File: src/rtl/proc_pkg.sv
// Shared constants and loader state encoding for the instruction-memory writer.
package proc_pkg;
    localparam int unsigned INSTR_W         = 19;
    localparam int unsigned IMEM_DEPTH      = 16384;
    localparam int unsigned IMEM_AW         = $clog2(IMEM_DEPTH);
    localparam int unsigned STREAM_W        = 8;
    localparam int unsigned BYTES_PER_INSTR = 3;
    localparam int unsigned BIDX_W          = 2;

    typedef enum logic [2:0] {
        ST_IDLE,
        ST_B0,
        ST_B1,
        ST_B2,
        ST_WR,
        ST_DONE
    } ldr_state_e;
endpackage

File: src/rtl/imem_word_packer.sv
// Packs a big-endian 3-byte group into one instruction word and flags
// first bytes that carry bits above the instruction's top field.
module imem_word_packer
    import proc_pkg::*;
#(
    parameter int unsigned DATA_W = INSTR_W,
    parameter int unsigned BYTE_W = STREAM_W
) (
    input  logic              clk,
    input  logic              reset,
    input  logic              clr,
    input  logic              take,
    input  logic [BYTE_W-1:0] in_data,
    output logic [DATA_W-1:0] word_c,
    output logic              fmt_err
);
    localparam int unsigned HI_W = DATA_W - 2 * BYTE_W;

    logic [DATA_W-1:0] word_q, word_d;
    logic [BIDX_W-1:0] idx_q, idx_d;
    logic              fmt_err_q, fmt_err_d;
    logic              first;

    assign first = (idx_q == '0);

    // The first byte restarts the word; later bytes shift in below it.
    always_comb begin
        word_d    = word_q;
        idx_d     = idx_q;
        fmt_err_d = fmt_err_q;
        if (clr) begin
            word_d    = '0;
            idx_d     = '0;
            fmt_err_d = 1'b0;
        end else if (take) begin
            if (first) begin
                word_d = DATA_W'(in_data & BYTE_W'((1 << HI_W) - 1));
                if ((in_data >> HI_W) != '0) begin
                    fmt_err_d = 1'b1;
                end
            end else begin
                word_d = DATA_W'({word_q, in_data});
            end
            idx_d = (idx_q == BIDX_W'(BYTES_PER_INSTR - 1)) ? '0 : idx_q + BIDX_W'(1);
        end
    end

    always_ff @(posedge clk or posedge reset) begin
        if (reset) begin
            word_q    <= '0;
            idx_q     <= '0;
            fmt_err_q <= 1'b0;
        end else begin
            word_q    <= word_d;
            idx_q     <= idx_d;
            fmt_err_q <= fmt_err_d;
        end
    end

    assign word_c  = word_d;
    assign fmt_err = fmt_err_q;
endmodule

File: src/rtl/imem_loader.sv
// Byte-stream loader for the instruction memory: packs 3 bytes per word,
// writes consecutive addresses from 0 and holds the core while loading.
module imem_loader
    import proc_pkg::*;
#(
    parameter int unsigned DATA_W = INSTR_W,
    parameter int unsigned ADDR_W = IMEM_AW,
    parameter int unsigned BYTE_W = STREAM_W
) (
    input  logic              clk,
    input  logic              reset,
    input  logic              start,
    input  logic [ADDR_W-1:0] len_m1,
    input  logic              abort,
    input  logic              in_valid,
    input  logic [BYTE_W-1:0] in_data,
    output logic              in_ready,
    output logic              mem_we,
    output logic [ADDR_W-1:0] mem_addr,
    output logic [DATA_W-1:0] mem_wdata,
    output logic              busy,
    output logic              cpu_hold,
    output logic              done,
    output logic              fmt_err
);
    ldr_state_e        state_q, state_d;
    logic [ADDR_W-1:0] addr_cnt_q, addr_cnt_d;
    logic [ADDR_W-1:0] len_q, len_d;
    logic [ADDR_W-1:0] mem_addr_q, mem_addr_d;
    logic [DATA_W-1:0] mem_wdata_q, mem_wdata_d;
    logic              mem_we_q, mem_we_d;
    logic              in_ready_q, in_ready_d;
    logic              busy_q, busy_d;
    logic              done_q, done_d;
    logic              start_ok;
    logic              take;
    logic [DATA_W-1:0] word_c;

    assign start_ok = (state_q == ST_IDLE) && start;
    // Abort wins over a same-cycle byte, so the byte is not consumed.
    assign take     = in_ready_q && in_valid && !abort;

    imem_word_packer #(
        .DATA_W (DATA_W),
        .BYTE_W (BYTE_W)
    ) u_packer (
        .clk     (clk),
        .reset   (reset),
        .clr     (start_ok),
        .take    (take),
        .in_data (in_data),
        .word_c  (word_c),
        .fmt_err (fmt_err)
    );

    always_comb begin
        state_d     = state_q;
        addr_cnt_d  = addr_cnt_q;
        len_d       = len_q;
        unique case (state_q)
            ST_IDLE: begin
                if (start) begin
                    len_d      = len_m1;
                    addr_cnt_d = '0;
                    state_d    = ST_B0;
                end
            end
            ST_B0: if (abort) state_d = ST_IDLE; else if (take) state_d = ST_B1;
            ST_B1: if (abort) state_d = ST_IDLE; else if (take) state_d = ST_B2;
            ST_B2: if (abort) state_d = ST_IDLE; else if (take) state_d = ST_WR;
            ST_WR: begin
                if (abort) begin
                    state_d = ST_IDLE;
                end else if (addr_cnt_q == len_q) begin
                    state_d = ST_DONE;
                end else begin
                    addr_cnt_d = addr_cnt_q + ADDR_W'(1);
                    state_d    = ST_B0;
                end
            end
            ST_DONE: state_d = ST_IDLE;
            default: state_d = ST_IDLE;
        endcase

        // Registered outputs follow the state being entered.
        mem_we_d    = (state_d == ST_WR);
        mem_addr_d  = mem_addr_q;
        mem_wdata_d = mem_wdata_q;
        if (mem_we_d) begin
            mem_addr_d  = addr_cnt_q;
            mem_wdata_d = word_c;
        end
        in_ready_d = (state_d == ST_B0) || (state_d == ST_B1) || (state_d == ST_B2);
        busy_d     = (state_d != ST_IDLE);
        done_d     = (state_d == ST_DONE);
    end

    always_ff @(posedge clk or posedge reset) begin
        if (reset) begin
            state_q     <= ST_IDLE;
            addr_cnt_q  <= '0;
            len_q       <= '0;
            mem_addr_q  <= '0;
            mem_wdata_q <= '0;
            mem_we_q    <= 1'b0;
            in_ready_q  <= 1'b0;
            busy_q      <= 1'b0;
            done_q      <= 1'b0;
        end else begin
            state_q     <= state_d;
            addr_cnt_q  <= addr_cnt_d;
            len_q       <= len_d;
            mem_addr_q  <= mem_addr_d;
            mem_wdata_q <= mem_wdata_d;
            mem_we_q    <= mem_we_d;
            in_ready_q  <= in_ready_d;
            busy_q      <= busy_d;
            done_q      <= done_d;
        end
    end

    assign in_ready  = in_ready_q;
    assign mem_we    = mem_we_q;
    assign mem_addr  = mem_addr_q;
    assign mem_wdata = mem_wdata_q;
    assign busy      = busy_q;
    assign cpu_hold  = busy_q;
    assign done      = done_q;
endmodule

File: config.mk
export PLATFORM = asap7
export DESIGN_NAME = imem_loader
export DESIGN_NICKNAME = d
export VERILOG_FILES = /design/src/rtl/proc_pkg.sv /design/src/rtl/imem_word_packer.sv /design/src/rtl/imem_loader.sv
export SDC_FILE = /design/constraint.sdc
export NUM_CORES = 1
export LEC_CHECK = 0
export BUFFER_PORTS_ARGS = -buffer_cell BUFx3_ASAP7_75t_R
export CAP_MARGIN = 20
export CORE_ASPECT_RATIO = 1.75
export CORE_MARGIN = 1.5
export CORE_UTILIZATION = 58
export CORNER = BC
export CTS_BUF_LIST = BUFx16f_ASAP7_75t_R
export DETAILED_ROUTE_END_ITERATION = 16
export MAX_ROUTING_LAYER = M5
export PLACE_DENSITY = 0.81
export SLEW_MARGIN = 40
export SYNTH_ARGS = -nofsm -noshare
export SYNTH_HDL_FRONTEND = slang
export SYNTH_HIERARCHICAL = 1
export SYNTH_MINIMUM_KEEP_SIZE = 0
export SYNTH_SLANG_ARGS = --single-unit
File: constraint.sdc
# times in ps, capacitances in fF
create_clock -name clk -period 274 [get_ports clk]
set_input_delay 13.7 -clock clk [delete_from_list [all_inputs] [get_ports clk]]
set_output_delay 13.7 -clock clk [all_outputs]
set_load 0.5 [all_outputs]
* Word-level counts from Yosys, hierarchy flattened
Index checks and enable logic that the tools add are counted.
** Word-level totals
- Output and inout bits :: 39
- Input bits :: 27
- Logic and storage cells :: 69
- Register bits :: 90
** Cells by class
- Add/sub/neg operators :: 2
- Eq/ne operators :: 14
- Reduce and logical (&&, ||, !) cells :: 17
- Multiplexer cells :: 24
** Operators by type and width (number)
- 19-bit two-way mux :: 3
- 14-bit two-way mux :: 3
- 14-bit one-hot mux with 2 select lines :: 1
- 3-bit two-way mux :: 9
- 3-bit one-hot mux with 5 select lines :: 1
- 14-bit by 1-bit adder with 14-bit output, second input constant :: 1
- 14-bit equality test :: 1
- 3-bit by 2-bit equality test with 1-bit output, second input constant :: 4
- 3-bit equality test, second input constant :: 3
- 2-bit nonzero test :: 4
- 8-bit nonzero test :: 1
- 3-bit by 1-bit equality test with 1-bit output, second input constant :: 2
- 2-bit two-way mux :: 3
- 2-bit != test, second input constant :: 3
- 1-bit two-way mux :: 4
- 4-bit AND reduction :: 1
- 1-bit logical AND :: 3
- 3-bit logical NOT :: 1
- 3-bit AND reduction :: 1
- 3-bit nonzero test :: 1
- 2-bit by 1-bit adder with 2-bit output, second input constant :: 1
- 2-bit equality test, second input constant :: 1
- 2-bit logical NOT :: 1
- 1-bit logical OR :: 2
- other kinds (2) :: 2

* Logic depth before layout (Yosys ltp)
Gate-level depths: netlist of the first run.
- Depth in word-level cells :: 8
- Gate-level depth with buffers :: 9
- Mapped depth without buffers :: 7

* Hierarchy
Netlist of the first run, hierarchy kept.
** Modules (own cells, without submodules)
- imem_loader :: times used 1, seq. area each 25.777 sq um, cells an instance 342, area an instance 49.849 sq um
- imem_word_packer :: times used 1, seq. area each 8.340 sq um, cells an instance 71, area an instance 13.618 sq um

* Least setup slack after synthesis of the first run
OpenSTA, ideal clock, no wires.
- Path kind :: reg2reg
- From :: register addr_cnt_q[1]
- To :: register addr_cnt_q[13]
- Arrival :: 242.3 ps
- Setup slack :: 26.4 ps
- Stages on the path, launching flop included :: 7
- Buffers on the path :: 0
- Required time :: 268.7 ps
- Library setup time :: 5.3 ps
- Cells stage by stage :: DFFASRHQNx1 OR4x2 OR5x2 OR3x1 OR4x1 OA211x2 AO21x2
** Between the ends
- Cells in the longest elaborated chain, start to end :: 4
- Elaborated cells between the ends (all ways) :: 7
** RTL lines
- from (decl) :: line imem_loader.sv:27 : logic [ADDR_W-1:0] addr_cnt_q, addr_cnt_d;
- from (signal assigned) :: line imem_loader.sv:111 : addr_cnt_q <= addr_cnt_d;
- 14-bit by 1-bit adder with 14-bit output :: line imem_loader.sv:77 : addr_cnt_d = addr_cnt_q + ADDR_W'(1);
- 14-bit two-way mux :: line imem_loader.sv:74 : end else if (addr_cnt_q == len_q) begin
- 14-bit two-way mux :: line imem_loader.sv:72 : if (abort) begin
- 14-bit one-hot mux with 2 select lines :: line imem_loader.sv:60 : unique case (state_q)
Parallel ways exist; a longest one is shown, timed or not. The select of a mux whose other input is x is not followed.
A chain may end at the register's enable or synchronous reset.

* Worst setup path in the final report of the first run
- From :: register addr_cnt_q[3]
- To :: register addr_cnt_q[13]
The elaborated chain is that of the path after synthesis.

==> flow_summary.yaml, run 1 <==
run:
  maxCapViolations: 0
layout:
  fin_nets: 626
  diodes: 0
  layout-drive-gt1-share: 0.401
  area_delta_synth_final_pct: 27.2
  final_util: 0.758
clocking:
  cts_buffers: 9
  tritoncts: "done"
  path_clk_slew_ps: 11
  cts_hold_buf: 29
  clk_path_buf_depth: 2
  ctsResizeCount: 0
  cts_root_buf: "BUFx16f"
  cts_post_setup_buffers_inserted: 0
  worstSkewPairLatency_ps: 38
  htree_num_levels: 3
  clkSinkCount: 90
timing:
  period_minus_slack_ps: 246
  worst_slew_pin_slew_ps: 146
  fin_setup_tns_ps: 0
  slew_violations: 0
  max_freq_mhz: 4070
  max-slew-margin-rel: 0.544
  timing.final.crit_share: 0.896
  clock_skew_ps: 3.40
  grt_setup_unrepaired: "false"
  setup_viol: 0
  hold_viol: 0
logic_synthesis:
  ys_seq_area_frac: 0.538
  synth_top_flop_cell: "DFFASRHQNx1"
  avgSynthCellArea_um2: 0.154
  synth_common_cells: "90 x DFFASRHQNx1, 68 x INVx1, 48 x OA21x2"
  synth_area_um2: 63.5
  synth-seq-cells: 90
  yosysWarnings: 33
  yosys-top-cells-area: "DFFASRHQNx1 54%, OA21x2 7.7%, INVx1 4.7%"
  synth.top_cell.area_share: 0.538
  synth_top_area_cell: "DFFASRHQNx1"
  async_flop_share: 1.00
  post-synth-top-count-cell: "DFFASRHQNx1"
  netlist-cell-type-count: 32
  synth_cells: 413
grt:
  grt_pass1_vias: 4223
  grt_pass1_wl_mm: 2.03
  grt_overflow: 0
  track_usage: 0.111
  grt_max_degree: 46
setup_path:
  critical_path.startpoint_type: "flip-flop"
  crit_chain: "OR4x2 > OR5x2 > OR3x1 > OR4x1 > OA211x2 > AO21x2"
  rrSetupSlack_ps: 28
  r2r-end: "addr_cnt_q[13]$_DFFE_PP0P_"
  max_stage_delay_ps: 51
  r2r_start: "addr_cnt_q[3]$_DFFE_PP0P_"
  arrival_ps: 277
  cp_num_buf_inv: 0
  required_ps: 306
  path_class: "flip-flop to flip-flop"
  cp_slowest_cell: "OR5x2"
  reg2reg_depth: 6
  worstPathMaxFanout: 6
  path_delay_family: "simple AND/OR/NAND/NOR gates"
  end_kind: "flip-flop"
floorplanning:
  rows: 50
  ios: 66
  dieArea_um2: 184
  core_um2: 106
  die_width_um: 10.9
  die-height_um: 16.8
  start_util: 0.596
worst_hold_path:
  hp-class: "primary input to flip-flop"
  min_to: "len_q[12]$_DFFE_PP0P_"
  min_from: "len_m1[12]"
  min_path_cells: 3
placed_design:
  place.port_buffers: 65
  gp_congestion: 0.572
  dp_hpwl_um: 900
detailed_routing:
  firstDrtPassIters: 4
  routed_wl_mm: 1.23
  wl_per_cell_um: 1.75
  route.vias.total: 4292
  ant_nets: 0
  drt-initial-drc-count: 147
  drc: 0
  vias_per_cell: 6.10
run_status:
  run_status: "finished clean"
power_and_ir_drop:
  peakVddDrop_mv: 6.91
  leakagePower_uw: 0.0422
  cellPowerDensity_nw_per_um2: 21000
## layout by cell type, fill, tap and decap left out, types with 2 or more instances in the layout
cell / Yosys / layout
BUFx16f: 0 / 9
INVx1: 68 / 67
AND4x1: 3 / 3
NOR2x1: 16 / 16
AND5x1: 3 / 3
INVx2: 0 / 3
BUFx2: 17 / 32
OR3x4: 4 / 4
INVx5: 1 / 2
BUFx3: 0 / 77
AND3x1: 6 / 6
NAND2x1: 34 / 34
OAI22x1: 16 / 16
OR4x2: 4 / 4
XNOR2x2: 15 / 15
OR4x1: 5 / 5
AO21x1: 12 / 12
OA211x2: 13 / 13
AO32x1: 4 / 4
TIEHIx1: 2 / 90
OR2x2: 21 / 21
OR3x1: 12 / 12
OA21x2: 48 / 48
AO22x1: 2 / 2
AND2x2: 6 / 6
INVx4: 0 / 3
DFFASRHQNx1: 90 / 90
## routing by layer
metal	share of wire	global-route usage	routed length [um]	vias up
M1	-	-	-	1629
M2	0.31	0.159	384	2388
M3	0.59	0.201	729	231
M4	0.065	0.0225	80	44
M5	0.031	0.0264	38	0
M6	0	-	0	0
M7	0	-	0	-
## metrics by stage
stage	setup WS [ps]	std cells	total power, uW	hold WS (ps)	area (um^2)
after global placement	35.8	656	1160	28.5	75.0
after CTS	31.1	701	1700	0.129	80.5
after floorplan	26.4	501	1030	15.3	67.3
after global routing	24.1	704	1750	0.238	80.7
after detailed placement	33.2	656	1170	28.3	75.0
final	28.4	704	1700	1.17	80.7
## final cells by class
cell class              count  area [um^2]
flip-flops and latches     90         34.1
clock inverters             7        0.554
inverters                  69         3.09
multi-input cells         229         24.0
well taps                 100         2.92
tie cells                  90         3.94
clock buffers               9         2.89
repair buffers            110         9.21
fillers                   474         25.7
## flip-flops by register name, summed over array words and instances (netlist names)
signal            count
addr_cnt_q           14
busy                  1
done                  1
in_ready              1
len_q                14
mem_addr             14
mem_wdata            19
mem_we                1
state_q               3
u_packer/fmt_err      1
u_packer/idx_q        2
u_packer/word_q      19
## worst max-delay path by stage
stage	end	from	cells after the start	slack [ps]
2_1_floorplan	addr_cnt_q[13]$_DFFE_PP0P_	addr_cnt_q[1]$_DFFE_PP0P_	6	26
3_3_place_gp	addr_cnt_q[13]$_DFFE_PP0P_	addr_cnt_q[3]$_DFFE_PP0P_	6	36
3_5_place_dp	addr_cnt_q[13]$_DFFE_PP0P_	addr_cnt_q[3]$_DFFE_PP0P_	6	33
4_1_cts	addr_cnt_q[13]$_DFFE_PP0P_	addr_cnt_q[3]$_DFFE_PP0P_	6	31
5_1_grt	addr_cnt_q[1]$_DFFE_PP0P_	addr_cnt_q[6]$_DFFE_PP0P_	7	24
6_report	addr_cnt_q[13]$_DFFE_PP0P_	addr_cnt_q[3]$_DFFE_PP0P_	6	28
## cell families after synthesis
logic type	synth area share
compound gates	0.170
flops	0.538
simple gates	0.171
other cells	0.00138
xor+xnor	0.0379
buf+inv	0.0827
## power breakdown
part / total (uW) / internal (uW) / switching [uW] / leakage (uW)
Clock: 521 / 311 / 210 / 0.00333
Combinational: 546 / 320 / 226 / 0.0294
Sequential: 629 / 549 / 79.8 / 0.00956
Total: 1700 / 1180 / 515 / 0.0422
## tightest hold or removal path: cells and delay by family
kind	cells	cell delay, ps
AOI/OAI and AO/OA	1	15
buffers and inverters	2	22
Power figures use the tool's default switching activity.
==> run 2: changes to the inputs <==
--- a/config.mk
+++ b/config.mk
@@ -6,9 +6,8 @@
 export NUM_CORES = 1
 export LEC_CHECK = 0
 export BUFFER_PORTS_ARGS = -buffer_cell BUFx3_ASAP7_75t_R
-export CAP_MARGIN = 20
-export CORE_ASPECT_RATIO = 1.75
-export CORE_MARGIN = 1.5
+export CORE_ASPECT_RATIO = 0.8
+export CORE_MARGIN = 0.5
 export CORE_UTILIZATION = 58
 export CORNER = BC
 export CTS_BUF_LIST = BUFx16f_ASAP7_75t_R
==> run 2 against run 1 <==
The flow now finishes with violations (hold timing); sequential power barely moved; routed wire length down 10%; core utilization fell by 1.7 points; via count about the same; die area down 28%; largest cell class unchanged; non-clock buffer count decreased by 8; hold slack lost 1.2 ps; first-iteration DRC count increased by 8.2%; critical endpoint is now addr_cnt_q[1]$_DFFE_PP0P_; design area fell by 2.1%; combinational power decreased by 1%; worst setup slack got worse by 11 ps.
==> flow_summary.yaml, run 2 (synthesis gave the netlist of run 1 again) <==
setup_path:
  arrival_ps: 287
  cp-startpoint: "addr_cnt_q[6]$_DFFE_PP0P_"
  end_kind: "flip-flop"
  critical_path.startpoint_type: "flip-flop"
  worstPathMaxFanout: 11
  required_ps: 304
  r2r_start: "addr_cnt_q[6]$_DFFE_PP0P_"
  path_class: "flip-flop to flip-flop"
placed_design:
  dp_hpwl_um: 783
  place.port_buffers: 65
  gp_congestion: 0.631
detailed_routing:
  firstDrtPassIters: 4
  vias_per_cell: 6.48
  drc: 0
  m2_length_um: 438
  route.vias.total: 4293
  route.m3.wl_um: 508
  dr_wl_m4_um: 129
  routed_wl_mm: 1.11
  drt-initial-drc-count: 159
  wl_per_cell_um: 1.67
  ant_nets: 0
clocking:
  cts_buffers: 9
  cts_post_setup_buffers_inserted: 0
  worstSkewPairLatency_ps: 37
  path_clk_slew_ps: 10
  clk_path_buf_depth: 2
  tritoncts: "done"
  htree_num_levels: 3
  cts_root_buf: "BUFx16f"
  clkSinkCount: 90
run:
  maxCapViolations: 0
layout:
  diodes: 0
  layout-drive-gt1-share: 0.390
  fin_nets: 618
  area_delta_synth_final_pct: 24.5
  final_cell_mix: "90 x DFFASRHQNx1, 90 x TIEHIx1, 77 x BUFx3"
grt:
  grt_overflow: 0
  grt_pass1_vias: 3963
  grt_max_degree: 69
  grt_pass1_wl_mm: 1.87
  track_usage: 0.142
timing:
  fin_setup_tns_ps: 0
  worst_slew_pin_slew_ps: 141
  clock_skew_ps: 3.21
  setup_viol: 0
  hold_slack_ps: -0.0316
  grt_setup_unrepaired: "false"
  period_minus_slack_ps: 256
  hold_viol: 1
  timing.final.crit_share: 0.935
  max_freq_mhz: 3900
  max-slew-margin-rel: 0.559
  slew_violations: 0
power_and_ir_drop:
  cellPowerDensity_nw_per_um2: 21100
  peakVddDrop_mv: 6.33
  power_uw: 1670
  leakagePower_uw: 0.0417
floorplanning:
  ios: 66
  die_width_um: 12.7
  rows: 34
  dieArea_um2: 131
  start_util: 0.595
  die-height_um: 10.4
  core_um2: 107
run_status:
  run_status: "finished with violations"
  violations: "hold timing"
worst_hold_path:
  hp-class: "primary input to flip-flop"
  min_from: "in_data[5]"
-- run 2: final cells by class --
| cell class | instances | area, um^2 |
|---|---|---|
| Clock buffer | 9 | 2.89 |
| Clock inverter | 6 | 0.350 |
| Fill cell | 530 | 27.6 |
| Inverter | 69 | 3.09 |
| Multi-Input combinational cell | 229 | 24.0 |
| Sequential cell | 90 | 34.1 |
| Tap cell | 68 | 1.98 |
| Tie cell | 90 | 3.94 |
| Timing Repair Buffer | 102 | 8.63 |
-- run 2: critical path: stages (launching register included) --
cell,delay [ps]
DFFASRHQNx1,53
XNOR2x2,27
AND4x1,23
AND5x1,26
AND4x1,43
NOR2x1,40
AO32x1,35
-- run 2: metal layers --
metal | GRT usage | part of all wire
M7 | - | 0
M6 | - | 0
M2 | 0.286 | 0.40
M5 | 0.0300 | 0.029
M3 | 0.192 | 0.46
M4 | 0.0354 | 0.12
-- run 2: timing repair --
item                      in CTS  in global routing
hold buffers                  23                  1
resized for setup              0                  0
hold endpoints to repair      23                  5
-- run 2: worst paths after layout --
kind / to / slack (ps) / cells after the start
setup / recovery: addr_cnt_q[1]$_DFFE_PP0P_ / 18 / 6
hold / removal: u_packer/word_q[5]$_DFF_PP0_ / -0.03 / 4
setup reg to reg: addr_cnt_q[1]$_DFFE_PP0P_ / 18 / 6
hold reg to reg: u_packer/word_q[17]$_DFF_PP0_ / 37 / 1
max in group asynchronous: u_packer/word_q[0]$_DFF_PP0_ / 225 / 3
min in group asynchronous: mem_wdata[11]$_DFFE_PP0P_ / 5 / 4
-- run 2: where the power goes --
group | leakage (uW) | internal, uW | switching (uW)
sequential | 0.00956 | 550 | 79.5
combinational | 0.0290 | 318 | 221
clock | 0.00313 | 305 | 196
total | 0.0417 | 1170 | 497
-- run 2: per-stage QoR --
step | util | worst slack [ps] | area, um^2 | instances
finish | 0.741 | 17.8 | 79.0 | 663
detailed placement | 0.695 | 25.9 | 74.0 | 624
CTS | 0.741 | 22.8 | 78.9 | 662
global route | 0.741 | 12.5 | 79.0 | 663
global placement | 0.695 | 28.8 | 74.0 | 624
floorplan | - | 26.4 | 67.3 | 501
==> run 3: changes to the inputs <==
--- a/config.mk
+++ b/config.mk
@@ -5,10 +5,12 @@
 export SDC_FILE = /design/constraint.sdc
 export NUM_CORES = 1
 export LEC_CHECK = 0
+export ABC_AREA = 1
 export BUFFER_PORTS_ARGS = -buffer_cell BUFx3_ASAP7_75t_R
+export CAP_MARGIN = 10
 export CORE_ASPECT_RATIO = 0.8
 export CORE_MARGIN = 0.5
-export CORE_UTILIZATION = 58
+export CORE_UTILIZATION = 59
 export CORNER = BC
 export CTS_BUF_LIST = BUFx16f_ASAP7_75t_R
 export DETAILED_ROUTE_END_ITERATION = 16
==> run 3 against run 2 <==
The flow still finishes with violations (hold timing); first-iteration DRC count down 38%; combinational power shrank 41%; routed wire length grew 12%; sequential share of layout area down 3.9 points; area after synthesis increased by 12%; power decreased by 24%; count of clock-buffer cells in the layout unchanged; core utilization is 0.98 points lower; global-route usage rose by 0.74 points; sequential power decreased by 33%; via count up 9.6%; largest power group is now the clock network; critical path type unchanged; critical endpoint is now addr_cnt_q[5]$_DFFE_PP0P_; worst setup slack gained 24 ps.
==> flow_summary.yaml, run 3 <==
timing:
  hold_slack_ps: -1.03
  clock_skew_ps: 4.41
  max-slew-margin-rel: 0.559
  fin_ws_ps: 42.1
  hold_viol: 3
  timing.final.crit_share: 0.846
  grt_setup_unrepaired: "false"
  period_minus_slack_ps: 232
  setup_viol: 0
  worst_slew_pin_slew_ps: 141
  slew_violations: 0
  fin_setup_tns_ps: 0
  max_freq_mhz: 4310
logic_synthesis:
  avgSynthCellArea_um2: 0.142
  yosys-top-cells-area: "DFFASRHQNx1 48%, NOR2x1 7.6%, AO21x1 6.3%"
  post-synth-top-count-cell: "DFFASRHQNx1"
  yosysWarnings: 33
  async_flop_share: 1.00
  synth_area_um2: 71.1
  ys_seq_area_frac: 0.480
  synth-seq-cells: 90
  synth_cells: 500
  synth_top_flop_cell: "DFFASRHQNx1"
  synth_top_area_cell: "DFFASRHQNx1"
  netlist-cell-type-count: 30
  synth.top_cell.area_share: 0.480
  synth_common_cells: "90 x DFFASRHQNx1, 83 x INVx1, 62 x NOR2x1"
floorplanning:
  core_um2: 119
  rows: 36
  die-height_um: 10.8
  ios: 66
  start_util: 0.599
  dieArea_um2: 144
  die_width_um: 13.3
setup_path:
  path_class: "flip-flop to flip-flop"
  arrival_ps: 254
  required_ps: 296
  rrSetupSlack_ps: 42
  cp-startpoint: "addr_cnt_q[0]$_DFFE_PP0P_"
  r2r-end: "addr_cnt_q[5]$_DFFE_PP0P_"
  r2r_start: "addr_cnt_q[0]$_DFFE_PP0P_"
  reg2reg_depth: 8
  end_kind: "flip-flop"
  critical_path.startpoint_type: "flip-flop"
  worstPathMaxFanout: 14
detailed_routing:
  firstDrtPassIters: 4
  ant_nets: 0
  route.vias.total: 4703
  drc: 0
  wl_per_cell_um: 1.64
  routed_wl_mm: 1.24
  vias_per_cell: 6.22
  drt-initial-drc-count: 99
clocking:
  htree_num_levels: 3
  worstSkewPairLatency_ps: 39
  cts_buffers: 9
  cts_post_setup_buffers_inserted: 0
  clkSinkCount: 90
  tritoncts: "done"
  clk_path_buf_depth: 2
  cts_root_buf: "BUFx16f"
  path_clk_slew_ps: 10
grt:
  grt_pass1_vias: 4332
  grt_max_degree: 36
  track_usage: 0.149
  grt_pass1_wl_mm: 2.07
  grt_overflow: 0
layout:
  fillers: 615
  fin_nets: 706
  final_cell_mix: "90 x DFFASRHQNx1, 90 x TIEHIx1, 82 x INVx1"
  area_delta_synth_final_pct: 22.0
  diodes: 0
  final_util: 0.732
  layout-drive-gt1-share: 0.313
placed_design:
  gp_congestion: 0.640
  place.port_buffers: 65
  place_ws_ps: 45.6
  dp_hpwl_um: 895
power_and_ir_drop:
  peakVddDrop_mv: 6.26
  leakagePower_uw: 0.0455
  cellPowerDensity_nw_per_um2: 14600
run_status:
  run_status: "finished with violations"
  violations: "hold timing"
worst_hold_path:
  hp-class: "primary input to asynchronous set/reset pin"
run:
  maxCapViolations: 0
-- run 3: where the power goes --
group          internal, uW  total (uW)  switching [uW]  leakage [uW]
Sequential              382         424            42.1       0.00923
Clock                   311         524             213       0.00331
Combinational           146         321             175        0.0330
Total                   839        1270             430        0.0455
-- run 3: critical path, stage by stage, from the launching register on --
cell         delay, ps
DFFASRHQNx1         62
XNOR2x1             24
NAND2x1             12
NOR2x1              10
NAND2x1             15
OAI21x1             14
NAND2x2             46
NAND2x1             14
NAND2x1             10
-- run 3: logic make-up (layout without fill, tap and decap cells) --
kind of cell / after synthesis / count (layout) / synth area share
AO/OA/AOI/OAI: 84 / 84 / 0.115
XOR/XNOR: 15 / 15 / 0.0342
buffers and inverters: 112 / 208 / 0.0900
flip-flops: 90 / 90 / 0.480
other: 2 / 90 / 0.00123
AND/OR/NAND/NOR: 197 / 197 / 0.280
-- run 3: cell type report --
type / count / area (um^2) / area share
Multi-Input combinational cell: 296 / 30.5 / 0.351
Tie cell: 90 / 3.94 / 0.0454
Timing Repair Buffer: 105 / 8.81 / 0.101
Sequential cell: 90 / 34.1 / 0.393
Tap cell: 72 / 2.10 / 0.0242
Clock buffer: 9 / 2.89 / 0.0333
Clock inverter: 7 / 0.539 / 0.00622
Inverter: 87 / 3.89 / 0.0449
-- run 3: worst max-delay path by stage --
stage | to
floorplan | mem_wdata[18]$_DFFE_PP0P_
global placement | addr_cnt_q[4]$_DFFE_PP0P_
detailed placement | busy$_DFF_PP0_
CTS | addr_cnt_q[3]$_DFFE_PP0P_
global route | addr_cnt_q[5]$_DFFE_PP0P_
finish | addr_cnt_q[5]$_DFFE_PP0P_
-- run 3: per-layer routing --
layer	GRT usage	vias to the layer above	wire length (um)
M4	0.0309	42	110
M6	-	0	0
M7	-	-	0
M2	0.290	2584	516
M1	-	1793	-
M3	0.216	284	581
M5	0.0285	0	32
-- run 3: stage by stage --
step           instances  cell area [um^2]  power (uW)
2_1_floorplan        588              75.0         711
3_3_place_gp         710              81.2         734
3_5_place_dp         710              81.2         740
4_1_cts              756              86.8        1270
5_1_grt              756              86.8        1300
6_report             756              86.8        1270
-- run 3: repair_timing --
item	in CTS	in global routing
resized for setup	0	0
hold buffers	30	0
endpoints found under the setup margin	0	0
endpoints found under the hold margin	18	0
